===== src/rtl/bcd_pkg.sv =====
// Shared definitions for the sequential binary-to-BCD converter.
//   N_DIG_DEF : default number of BCD digits produced
//   DIGIT_W   : width of one BCD digit
//   MAX_VAL   : largest binary value representable in N_DIG_DEF digits
//   SAT_DIGIT : digit value used to fill a saturated result
//   b2b_state_t : converter FSM states
package bcd_pkg;

  localparam int           N_DIG_DEF = 8;
  localparam int           DIGIT_W   = 4;
  localparam logic [31:0]  MAX_VAL   = 32'd99_999_999;
  localparam logic [3:0]   SAT_DIGIT = 4'h9;

  typedef enum logic [1:0] {
    IDLE,
    SHIFT,
    DONE
  } b2b_state_t;

endpackage


===== src/rtl/dabble_adjust.sv =====
// One digit of the double-dabble correction step: a BCD digit of 5 or more
// gets 3 added so that the following left shift carries correctly into the
// next decimal digit.
//   d : scratch digit before the shift
//   q : corrected digit
module dabble_adjust
  import bcd_pkg::*;
(
  input  logic [DIGIT_W-1:0] d,
  output logic [DIGIT_W-1:0] q
);

  assign q = (d >= 4'd5) ? d + 4'd3 : d;

endmodule


===== src/rtl/bin_to_bcd_seq.sv =====
// Sequential binary-to-BCD converter (shift-add-3), one input bit per clock.
// A conversion takes N_BIN shift cycles plus one cycle to publish the result.
// Inputs above 10^N_DIG-1 saturate to all nines and raise overflow.
//   clk      : system clock, rising edge
//   reset_n  : asynchronous active-low reset
//   bin      : binary operand, sampled when start is accepted
//   start    : conversion request, accepted only while idle
//   bcd      : packed BCD result, units digit in [3:0], held until next done
//   busy     : conversion in progress (state other than IDLE)
//   done     : one-cycle pulse marking the first cycle of a new result
//   overflow : result was saturated, held alongside bcd
module bin_to_bcd_seq
  import bcd_pkg::*;
#(
  parameter int N_BIN = 32,
  parameter int N_DIG = N_DIG_DEF
) (
  input  logic                     clk,
  input  logic                     reset_n,
  input  logic [N_BIN-1:0]         bin,
  input  logic                     start,
  output logic [DIGIT_W*N_DIG-1:0] bcd,
  output logic                     busy,
  output logic                     done,
  output logic                     overflow
);

  localparam int BCD_W  = DIGIT_W * N_DIG;
  localparam int ITER_W = $clog2(N_BIN);
  localparam logic [N_BIN-1:0] LIMIT = N_BIN'(MAX_VAL);

  b2b_state_t        state, next_state;
  logic [N_BIN-1:0]  shift_reg;
  logic [BCD_W-1:0]  scratch;
  logic [BCD_W-1:0]  adjusted;
  logic [ITER_W-1:0] iter;
  logic              ovf_pend;

  // Per-digit correction applied to the scratch word before every shift.
  for (genvar g = 0; g < N_DIG; g++) begin : g_adj
    dabble_adjust u_adj (
      .d (scratch [g*DIGIT_W +: DIGIT_W]),
      .q (adjusted[g*DIGIT_W +: DIGIT_W])
    );
  end

  assign busy = (state != IDLE);

  // NOTE: sequential state uses non-blocking assignments so every register
  // samples the pre-edge values, independent of statement order.
  always_ff @(posedge clk or negedge reset_n) begin
    if (!reset_n) state <= IDLE;
    else          state <= next_state;
  end

  always_comb begin
    // NOTE: default assigned first so no path leaves next_state unassigned,
    // which would otherwise infer a latch.
    next_state = state;
    unique case (state)
      IDLE:    if (start) next_state = SHIFT;
      SHIFT:   if (iter == '0) next_state = DONE;
      DONE:    next_state = IDLE;
      default: next_state = IDLE;
    endcase
  end

  // NOTE: the scratch/shift registers are reset too, so an abandoned
  // conversion leaves no stale partial result behind.
  always_ff @(posedge clk or negedge reset_n) begin
    if (!reset_n) begin
      shift_reg <= '0;
      scratch   <= '0;
      iter      <= '0;
      ovf_pend  <= 1'b0;
      bcd       <= '0;
      overflow  <= 1'b0;
      done      <= 1'b0;
    end else begin
      done <= 1'b0;
      unique case (state)
        IDLE: begin
          if (start) begin
            shift_reg <= bin;
            scratch   <= '0;
            iter      <= ITER_W'(N_BIN - 1);
            ovf_pend  <= (bin > LIMIT);
          end
        end
        SHIFT: begin
          // Bits leaving the top digit only occur for overflow inputs,
          // whose result is replaced by the saturation pattern anyway.
          scratch   <= {adjusted[BCD_W-2:0], shift_reg[N_BIN-1]};
          shift_reg <= {shift_reg[N_BIN-2:0], 1'b0};
          if (iter != '0) iter <= iter - ITER_W'(1);
        end
        DONE: begin
          bcd      <= ovf_pend ? {N_DIG{SAT_DIGIT}} : scratch;
          overflow <= ovf_pend;
          done     <= 1'b1;
        end
        default: ;
      endcase
    end
  end

endmodule


===== config.mk =====
export PLATFORM = ihp-sg13g2
export DESIGN_NAME = bin_to_bcd_seq
export DESIGN_NICKNAME = d
export VERILOG_FILES = /design/src/rtl/bcd_pkg.sv /design/src/rtl/dabble_adjust.sv /design/src/rtl/bin_to_bcd_seq.sv
export SDC_FILE = /design/constraint.sdc
export NUM_CORES = 1
export LEC_CHECK = 0
export ABC_CLOCK_PERIOD_IN_PS = 1500
export BUFFER_PORTS_ARGS = -buffer_cell sg13g2_buf_2
export CAP_MARGIN = 20
export CORE_ASPECT_RATIO = 1.5
export CORE_MARGIN = 22
export CORE_UTILIZATION = 45
export CTS_CLUSTER_SIZE = 7
export DETAILED_ROUTE_END_ITERATION = 12
export PLACE_DENSITY = 0.66
export RECOVER_POWER = 100
export SYNTH_ARGS = -nofsm -noshare
export SYNTH_HDL_FRONTEND = slang
export SYNTH_SLANG_ARGS = --single-unit

===== constraint.sdc =====
create_clock -name clk -period 1.5 [get_ports clk]
set_clock_uncertainty 0.05 [all_clocks]
set_input_delay 0.075 -clock clk [delete_from_list [all_inputs] [get_ports clk]]
set_output_delay 0.075 -clock clk [all_outputs]
set_load 0.1 [all_outputs]

# After elaboration in Yosys (flattened, before gate mapping)
# Cells that the tools add are included.
dict set report word_totals {
  regBits 106
  latch_bits 0
  ram_bits 0
  romBits 0
  input_bits 35
  out_inout_bits 35
  elab_cells 60
  n_memories 0
}
dict set report classes {
  add_sub_neg 9
  mul 0
  div_mod_pow 0
  magnitude_cmp 9
  n_eq_ne 5
  shifts 0
  muxes 20
  bitwise 0
  reduce_logical 9
}
# op count
set op_table {}
lappend op_table {{$pmux W32 S2} 2}
lappend op_table {{$mux W32} 3}
lappend op_table {{$ge A4 B3 Y1 const B} 8}
lappend op_table {{$gt A32 B27 Y1 const B} 1}
lappend op_table {{$add A4 B2 Y4 const B} 7}
lappend op_table {{$mux W4} 7}
lappend op_table {{$mux W5} 2}
lappend op_table {{$pmux W5 S2} 1}
lappend op_table {{$ne A2 B2 Y1 const B} 3}
lappend op_table {{$reduce_and A2 Y1} 3}
lappend op_table {{$logic_not A5 Y1} 1}
lappend op_table {{$reduce_bool A5 Y1} 1}
lappend op_table {{$sub A5 B1 Y5 const B} 1}
lappend op_table {{$mux W2} 2}
lappend op_table {{$pmux W2 S2} 1}
lappend op_table {{$reduce_bool A2 Y1} 2}
lappend op_table {{$add A3 B2 Y3 const B} 1}
lappend op_table {{$mux W3} 1}
lappend op_table {{$reduce_and A3 Y1} 1}
lappend op_table {{$eq A2 B1 Y1 const B} 1}
lappend op_table {{$eq A2 B2 Y1 const B} 1}
lappend op_table {{$logic_not A2 Y1} 1}
lappend op_table {{$mux W1} 1}

# Depth between registers and ports, before layout
# Gate-level depths: netlist of run 1.
dict set report depth {
  depth_word 3
  depth_mapped 7
  mapped_depth_nobuf 4
}

# Hierarchy
# A second synthesis of run 1 with hierarchy kept.
dict set report hier_totals {
  hier_cells 516
  hier_area_um2 9654.7
}
# mod n_inst cells_each area_each_um2 seq_area_each_um2
set modules_own_cells {}
lappend modules_own_cells {bin_to_bcd_seq 1 412 8508.3 5192.8}
lappend modules_own_cells {dabble_adjust 8 13 143.3 0.0}

# Least setup slack after synthesis of run 1
# OpenSTA, ideal clock, no wires.
dict set report synth_path {
  path_type {register to register}
  startpoint {register state[0]}
  endpoint {register shift_reg[12]}
  setup_ps 122
  arrival_ps 831
  t_required_ps 1328
  path_slack_ps 498
  path_stages_with_launch 6
  cell_sequence {dfrbpq_1 > buf_16 > nor2b_2 > buf_8 > mux2_1 > mux2_1}
}
dict set report synth_between {
  elab_chain_cells 3
  word_cells_on_any_way 6
  cone_classes {eq/ne (2); mux (1); reduce/logical (3)}
}
# item line_no
set synth_lines {}
lappend synth_lines {{start: declaration} bin_to_bcd_seq.sv:32} ;# b2b_state_t state, next_state;
lappend synth_lines {{start signal: assignment} bin_to_bcd_seq.sv:53} ;# else state <= next_state;
lappend synth_lines {{$eq A2 B1 Y1 / $logic_not A2 Y1 (equally long branches)} bin_to_bcd_seq.sv:81} ;# unique case (state)
lappend synth_lines {{$reduce_bool A2 Y1 (no line) / $ne A2 B2 Y1 (equally long branches)} n/a}
lappend synth_lines {{$reduce_and A2 Y1 (no line)} n/a}
lappend synth_lines {{end signal: assignment} bin_to_bcd_seq.sv:84} ;# shift_reg <= bin;
lappend synth_lines {{end signal: assignment} bin_to_bcd_seq.sv:94} ;# shift_reg <= {shift_reg[N_BIN-2:0], 1'b0};
lappend synth_lines {{end: declaration} bin_to_bcd_seq.sv:33} ;# logic [N_BIN-1:0] shift_reg;
# Several ways; a longest one is shown, not always the timed one.
# A chain may end at the register's enable or synchronous reset.

# Final worst setup path of run 1
dict set report layout_path {
  startpoint {input port bin[11]}
  endpoint {register ovf_pend}
}
dict set report layout_between {
  elab_chain_cells 1
}
# item line_no
set layout_lines {}
lappend layout_lines {{start: declaration} bin_to_bcd_seq.sv:20} ;# input logic [N_BIN-1:0] bin,
lappend layout_lines {{$gt A32 B27 Y1} bin_to_bcd_seq.sv:87} ;# ovf_pend <= (bin > LIMIT);
lappend layout_lines {{end signal: assignment} bin_to_bcd_seq.sv:87}
lappend layout_lines {{end: declaration} bin_to_bcd_seq.sv:37} ;# logic ovf_pend;
# Every way passes these cells.

==> impl_results.md, run 1 <==
* Synth Net Count at 568
* TritonCTS clock tree: done
* Clock sinks at 106
* Core area at ~21000 sq um
* Tmin final at 1.35 ns
* Largest net degree at the start of global routing at 17
* Top_reg_cell synth: dfrbpq_1
* Max-fanout violation count at 1
* WP data arrival at 1.47 ns
* DRT Metal2 WL at 9630 microns
* Crit start category: input port
* Most used cell, CP: dlygate4sd3_1
* RSZ-0062 raised after global routing: false
* Req. time, crit path at 1.63 ns
* Area Overhead vs Synth at 16.0%
* H-tree levels at 4
* Failing checks: fanout limit
* Cell family with most CP delay: buffers and inverters
* Clock slew at reported path FFs at 0.03 ns
* Final setup violation count at 0
* Initial antenna violation count at 0
* Number of global-route vias before repair at approximately 4000
* Vias per inst at 6.10
* Maximum vdd drop at 0.0204 V
* Die Y at 222 microns
* Worst-path maximum fanout at 2
* Hold WS at 0.0167 ns
* Yosys warns at 1
* Slew @ Worst Pin at 0.433 ns
* Worst setup EP type: flop
* Worst path slowest cell: dlygate4sd3_1
* Cells along the critical path: dlygate4sd3_1, buf_2, nor4_2, nand2b_1, a221oi_1, o21ai_1, dlygate4sd3_1
* Setup tns final at 0 ns
* Static leakage at about 0.69 uW
* P per Cell Area at 1070 nW/um^2
* Flops & latches, synth at 106
* Nets at 693
* Layout fillers at between 1000 and 1500
* Placed cell area at roughly 10000 sq um
* Metal4 routed wirelength at ~240 microns
* Max layer used: Metal4
* Mean post-synth cell area at 17.9 sq um
* Worst-Skew Late Latency at ~0.30 ns
* Sequential cell area fraction in the yosys report at 54.4%
* Multi-input logic area at 3630 sq um
* Final WS setup at 0.153 ns
* Final wirelength at 16700 microns
* Pre-CTS setup slack at between 0.2 and 0.3 ns
* FMAX at 743 MHz
* Synth Cell Area at 9550 sq um
* Worst hold path type: in2reg
* Overflow left after global routing at 0
* Share of cells above drive strength 1 at 9.06%
* DRC at 0
* Sequential standard cell area at 5190 sq um
* Die Area at around 36000 sq um
* Via count at 4039
* Clock tree buffer depth at 2
* I/O Buffers at 69
* N_diodes at 0
* I/O pin count at 70
* Area contributors post-synth: dfrbpq_1 (54%), mux2_1 (8.0%), o21ai_1 (5.6%)
* Critical path type: in2reg
* Synth top cells by count: dfrbpq_1 (106), o21ai_1 (59), nand2_1 (52)
* Dpl hpwl at 13000 microns
* First-pass iteration count of the detailed router at 4
* Tap Cells at 0
* Max-cap violations at 0
* Hold Vio Cnt, Final at 0
* Max Slew Vio Count at 0
* Site Rows at 47
* Top-count cell post-synth: dfrbpq_1
* Root Driver: buf_8
* Fin crit share at between 80 and 90%
* CP peak stage delay at 0.39 ns
* Post-route ant nets at 0
* Post-layout power at 11900 uW
* Routed length per instance at between 20 and 30 microns
* Rel. slew slack at 82.7%
* Chip width at around 160 microns
* Design area at 11100 sq um
* Gpl congestion at a little over 0.5
* Total track usage at 6.50%
* Status: complete, but fails checks
* Total CTS buffers at 17
* DR iter-0 viols at 215
* Top cell type's share of synthesized area at 54.4%
* Synth unique cells at 31
* Metal3 Wirelength at 6860 microns
* CP Buf/Inv Count at 3
* Synth area leader: dfrbpq_1
* Synthesized instance count at 533
* Starting Density at between 40% and 50%
* First-pass GRT wire length at about 27000 microns
[through the flow]
| stage | utilization, % | instances |
|---|---|---|
| detailed placement | 48.4 | 625 |
| CTS | 53.2 | 662 |
| finish | 52.6 | 662 |
| floorplan | - | 533 |
| global placement | 48.4 | 625 |
| global route | 52.6 | 662 |
[timing repair]
item,in CTS,in global routing
setup endpoints to repair,0,1
gates resized for setup,0,1
setup buffers,0,0
hold buffers,14,0
endpoints found under the hold margin,13,0
[report_power, final]
part	switching, uW	internal (uW)	total [uW]
logic	2000	1580	3580
clock network	795	1610	2400
registers	589	5280	5870
[final timing paths]
| path | startpoint | end | slack [ns] | depth (start not counted) |
|---|---|---|---|---|
| max | bin[11] | ovf_pend | 0.15 | 7 |
| min | bin[16] | shift_reg[16] | 0.02 | 3 |
| max reg2reg | state[0] | iter[0] | 0.16 | 6 |
| min reg2reg | bcd[9] | bcd[9] | 0.23 | 2 |
| max in group asynchronous | reset_n | shift_reg[21] | 0.85 | 3 |
| min in group asynchronous | reset_n | bcd[0] | 0.15 | 2 |
[cell usage in the layout, fill, tap and decap left out]
master	Yosys	final
a21o_1	16	16
a21oi_1	33	33
a221oi_1	1	1
a22oi_1	20	20
and2_1	4	4
and4_1	1	1
buf_1	24	99
buf_16	2	16
buf_2	6	38
buf_8	5	2
dfrbpq_1	106	106
dlygate4sd3_1	0	14
inv_1	31	37
mux2_1	42	42
nand2_1	52	53
nand2_2	2	1
nand2b_1	27	27
nand3_1	12	12
nand3b_1	7	7
nand4_1	3	3
nor2_1	21	22
nor2b_1	2	3
nor2b_2	2	1
nor3_1	25	25
nor3_2	1	1
nor4_1	2	1
nor4_2	0	1
o21ai_1	59	59
or2_1	9	9
or3_1	1	1
xnor2_1	7	7
[cell type report]
class                           count  share of cell area [%]
Multi-Input combinational cell    350                    32.7
Sequential cell                   106                    46.8
Inverter                           31                    1.52
Clock inverter                      6                   0.295
Timing Repair Buffer              152                    11.9
Clock buffer                       17                    6.76
[metal layers]
metal / track usage, % / up-vias
Metal1: - / 2154
Metal2: 17.8 / 1831
Metal3: 9.19 / 54
Metal4: 0.0127 / 0
Metal5: 0 / -
[kinds of logic (layout without fill, tap and decap cells)]
family | after synthesis | after routing | share of synthesized area, %
AND/OR/NAND/NOR | 172 | 172 | 15.6
XOR/XNOR | 7 | 7 | 1.06
flip-flops | 106 | 106 | 54.4
AO/OA/AOI/OAI | 129 | 129 | 13.3
buffers and inverters | 77 | 206 | 7.71
multiplexers | 42 | 42 | 7.98
[tightest hold or removal path, stage by stage]
cell    delay, ns
buf_2        0.06
mux2_1       0.09
mux2_1       0.08
No activity file was read; power rests on OpenSTA's default activity.
==> run 2: changes to the inputs <==
--- a/config.mk
+++ b/config.mk
@@ -17,4 +17,5 @@
 export RECOVER_POWER = 100
 export SYNTH_ARGS = -nofsm -noshare
 export SYNTH_HDL_FRONTEND = slang
+export SYNTH_HIERARCHICAL = 1
 export SYNTH_SLANG_ARGS = --single-unit
==> impl_results.md, run 2 <==
* First-pass GRT wire length at 25400 microns
* Metal4 routed wirelength at around 150 microns
* Pre-CTS setup slack at 0.227 ns
* Fin crit share at 87.3%
* Final WS setup at 0.191 ns
* CTS resizes at 0
* Synthesized instance count at 514
* Failing checks: fanout limit
* Synth Cell Area at between 9000 and 10000 sq um
* Worst-Skew Late Latency at 0.29 ns
* Max-cap violations at 0
* Clock slew at reported path FFs at 0.03 ns
* Tap Cells at 0
* Die Area at 36500 sq um
* Crit start category: flop
* Post-route ant nets at 0
* H-tree levels at 4
* Clock sinks at roughly 110
* Worst hold path type: in2reg
* Sequential standard cell area at about 5200 sq um
* DR iter-0 viols at ~140
* Site Rows at 47
* Synth Net Count at 549
* Yosys warns at 11
* Initial antenna violation count at 0
* Starting Density at 45.5%
* Most frequent cells in the layout: dfrbpq_1 (106), buf_1 (99), mux2_1 (70)
* Tmin final at roughly 1.3 ns
* Commonest non-fill, non-tap cell in the layout: dfrbpq_1
* FMAX at 764 MHz
* Final setup violation count at 0
* Overflow left after global routing at 0
* First-pass iteration count of the detailed router at 4
* Multi-input logic area at between 3000 and 4000 sq um
* Critical path type: reg2reg
* Chip width at 163 microns
* Req. time, crit path at 1.62 ns
* I/O Buffers at 69
* Vias per inst at between 5 and 6
* RSZ-0062 raised after global routing: false
* Hold WS at 0.0189 ns
* TritonCTS clock tree: done
* Layout fillers at 1187
* Largest net degree at the start of global routing at 17
* Routed length per instance at 24.3 microns
* Dpl hpwl at 12100 microns
* N_diodes at 0
* Final wirelength at 15800 microns
* I/O pin count at 70
* Total CTS buffers at 17
* Die Y at between 200 and 250 microns
* Mean post-synth cell area at 18.7 sq um
* Core area at 21100 sq um
* Root Driver: buf_8
* Maximum vdd drop at between 0.01 and 0.015 V
* WP data arrival at approximately 1.4 ns
* Rel. slew slack at 82.2%
* DRT Metal2 WL at roughly 8800 microns
* Gpl congestion at 0.526
* Static leakage at 0.692 uW
* Total track usage at 6.05%
* Area Overhead vs Synth at 15.8%
* Postcts setup bufs at 0
* Share of cells above drive strength 1 at 10.5%
* DRC at 0
* Nets at 680
* Setup tns final at 0 ns
* P per Cell Area at 1120 nW/um^2
* Clock tree buffer depth at 2
* Status: complete, but fails checks
* Worst-path maximum fanout at 7
* Via count at around 3800
* Max Slew Vio Count at 0
* Number of global-route vias before repair at 3991
* Metal3 Wirelength at 6860 microns
* Hold Vio Cnt, Final at 0
* CTS Hold Bufs at 6
* Slew @ Worst Pin at 0.446 ns
* Max-fanout violation count at 1
* Worst setup EP type: flop
[run 2: worst max-delay path, stage by stage, from the launching register on]
cell and delay [ns]:
dfrbpq_1 0.21, inv_1 0.07, a21oi_1 0.26, buf_1 0.23, buf_1 0.18, mux2_1 0.19
[run 2: report_power, final]
part           internal (uW)  total [uW]  switching (uW)
sequential              5430        6100             673
combinational           1960        3950            1990
clock                   1610        2410             798
[run 2: cell type report]
| class | count | share of cell area, % |
|---|---|---|
| Clock inverter | 6 | 0.293 |
| Timing Repair Buffer | 139 | 10.1 |
| Sequential cell | 106 | 46.6 |
| Inverter | 62 | 3.03 |
| Multi-Input combinational cell | 319 | 33.3 |
| Clock buffer | 17 | 6.72 |
[run 2: worst paths after layout]
path	depth (start not counted)	from	to	slack [ns]
min in group asynchronous	2	reset_n	scratch[9]	0.13
worst max register to register	5	state[0]	shift_reg[7]	0.19
max in group asynchronous	4	reset_n	scratch[3]	0.66
worst min-delay path	3	bin[3]	shift_reg[3]	0.02
worst min register to register	2	bcd[26]	bcd[26]	0.23
worst max-delay path	5	state[0]	shift_reg[7]	0.19
[run 2: routing by layer]
metal | GRT usage [%] | share of wire (%) | vias up
Metal5 | 0 | 0 | -
Metal4 | 0 | 0.95 | 0
Metal1 | - | - | 2090
Metal2 | 15.8 | 56 | 1665
Metal3 | 9.20 | 43 | 40
[run 2: stage by stage]
step	area (sq um)	utilization [%]	total power (uW)	instances
after floorplan	9630	-	9530	514
after global placement	10400	49.2	10000	620
final	11200	52.7	12500	649
after CTS	11300	53.4	12700	649
after detailed placement	10400	49.2	10200	620
after global routing	11200	52.7	13100	649
==> run 3: changes to the inputs <==
--- a/config.mk
+++ b/config.mk
@@ -8,13 +8,14 @@
 export ABC_CLOCK_PERIOD_IN_PS = 1500
 export BUFFER_PORTS_ARGS = -buffer_cell sg13g2_buf_2
 export CAP_MARGIN = 20
-export CORE_ASPECT_RATIO = 1.5
+export CORE_ASPECT_RATIO = 0.6
 export CORE_MARGIN = 22
 export CORE_UTILIZATION = 45
 export CTS_CLUSTER_SIZE = 7
 export DETAILED_ROUTE_END_ITERATION = 12
 export PLACE_DENSITY = 0.66
 export RECOVER_POWER = 100
+export SETUP_SLACK_MARGIN = 0.5
 export SYNTH_ARGS = -nofsm -noshare
 export SYNTH_HDL_FRONTEND = slang
 export SYNTH_HIERARCHICAL = 1
==> impl_results.md, run 3 (synthesis gave the netlist of run 2 again) <==
* CP Buf/Inv Count at 3
* N_diodes at 0
* Clock sinks at 106
* Post-route ant nets at 0
* Internal power at about 9400 uW
* Final wirelength at ~18000 microns
* Sw Ratio at 28.2%
* Gpl congestion at slightly below 0.5
* Worst path slowest cell: nor2b_1
* Layout fillers at 1102
* Number of global-route vias before repair at 4249
* Final setup violation count at 0
* Max-cap violations at 0
* Most frequent cells in the layout: dfrbpq_1 (106), buf_1 (96), mux2_1 (70)
* RSZ-0062 raised after global routing: true
* FMAX at roughly 800 MHz
* Cell count of the worst hold path at 3
* Static leakage at around 0.65 uW
* Chip width at 233 microns
* Root Driver: buf_8
* Total track usage at 6.46%
* Crit start category: flop
* Clock power share at 19.3%
* Tap Cells at 0
* Failing checks: fanout limit
* Area Overhead vs Synth at 20.8%
* Core area at approximately 21000 sq um
* DR iter-0 viols at 196
* I/O pin count at 70
* Clock slew at reported path FFs at 0.03 ns
* Site Rows at 29
* Cell family with most CP delay: buffers and inverters
* Starting Density at 46.6%
* Psw at between 3000 and 4000 uW
* I/O Buffers at 69
* Nets at 695
* CP peak stage delay at between 0.2 and 0.25 ns
* Slew @ Worst Pin at around 0.44 ns
* Largest net degree at the start of global routing at 17
* Die Area at ~37000 sq um
* P per Cell Area at 1120 nW/um^2
* Worst hold path type: in2reg
* Hold WS at 0.0262 ns
* Cells along the critical path: nor2b_1, buf_8, buf_1, buf_1, mux2_1, mux2_1
* Worst-Skew Late Latency at 0.30 ns
* Tmin final at roughly 1.2 ns
* Total CTS buffers at 17
* Maximum vdd drop at between 0.01 and 0.015 V
* TritonCTS clock tree: done
* Max-fanout violation count at 1
* Post-layout util at 56.3%
* Worst setup EP type: flop
* Commonest non-fill, non-tap cell in the layout: dfrbpq_1
* Die Y at 157 microns
* Routed length per instance at 26.1 microns
* Rel. slew slack at 82.6%
* Seq pwr share at 46.9%
* Critical path type: reg2reg
* Share of cells above drive strength 1 at a little over an eighth
* Worst r2r path cells at 6
* H-tree levels at 4
* Final WS setup at 0.257 ns
* DRC at 0
* Clock tree buffer depth at 2
* Req. time, crit path at 1.64 ns
* First-pass GRT wire length at roughly 28000 microns
* Hold Vio Cnt, Final at 0
* Pre-CTS setup slack at 0.292 ns
* Overflow left after global routing at 0
* Max Slew Vio Count at 0
* Fin crit share at 82.8%
* Status: complete, but fails checks
* WP data arrival at 1.38 ns
* Via count at 4022
* First-pass iteration count of the detailed router at 4
* Multi-input logic area at 3730 sq um
* Dpl hpwl at 13000 microns
* Vias per inst at between 5 and 6
* Initial antenna violation count at 0
* Setup tns final at 0 ns
* Gate power share at roughly 34%
* Sequential standard cell area at around 5200 sq um
* Crit. path cell count at 6
* Worst-path maximum fanout at 6
## run 3: changes by cell type in the layout (fill, tap and decap cells not counted), moves of 3 or more
cell           before  now
buf_1              99   96
buf_2              34   38
dlygate4sd3_1       6   17
buf_4               0    3
buf_8               1    9
## run 3: per-stage QoR
step                      area (sq um)  total power, uW  std cells
after detailed placement         10400            10300        613
after floorplan                   9650             9540        514
final                            11600            13000        673
after CTS                        11600            13100        660
after global routing             11600            13700        673
after global placement           10400            10100        613
## run 3: final cells by class
| type | instances | area share, % |
|---|---|---|
| clock inverters | 6 | 0.281 |
| repair buffers | 154 | 13.2 |
| inverters | 62 | 2.90 |
| clock buffers | 26 | 7.00 |
| flip-flops and latches | 106 | 44.6 |
| multi-input cells | 319 | 32.0 |
## run 3: worst min-delay path, stage by stage
cell and delay [ns]:
buf_2 0.05, mux2_1 0.09, mux2_1 0.09
## run 3: what timing repair did
action                     CTS  global route
hold endpoints to repair    10             7
resized for setup           36            19
hold buffers                 8             9
setup endpoints to repair   71            46
setup buffers                7             4
pin swaps                    1             4
## run 3: path summary, 6_finish.rpt
check | end | slack, ns | from
worst max-delay path | shift_reg[19] | 0.26 | state[0]
worst min-delay path | shift_reg[3] | 0.03 | bin[3]
worst max register to register | shift_reg[19] | 0.26 | state[0]
worst min register to register | bcd[9] | 0.23 | bcd[9]
max in group asynchronous | bcd[8] | 0.78 | reset_n
min in group asynchronous | bcd[4] | 0.17 | reset_n
## run 3: per-layer routing
layer | routed length [microns] | share of wire [%] | up-vias | global-route usage (%)
Metal4 | 334 | 1.9 | 2 | 0
Metal1 | - | - | 2139 | -
Metal2 | 9590 | 55 | 1819 | 16.3
Metal5 | 37 | 0.21 | - | 0
Metal3 | 7600 | 43 | 62 | 10.3
## run 3: power by group through the flow
stage               combinational, uW  sequential [uW]  clock [uW]
floorplan                        2940             6600           0
global placement                 3990             6100           0
detailed placement               4110             6160           0
CTS                              4430             6120        2560
global route                     4770             6220        2660
finish                           4400             6110        2510
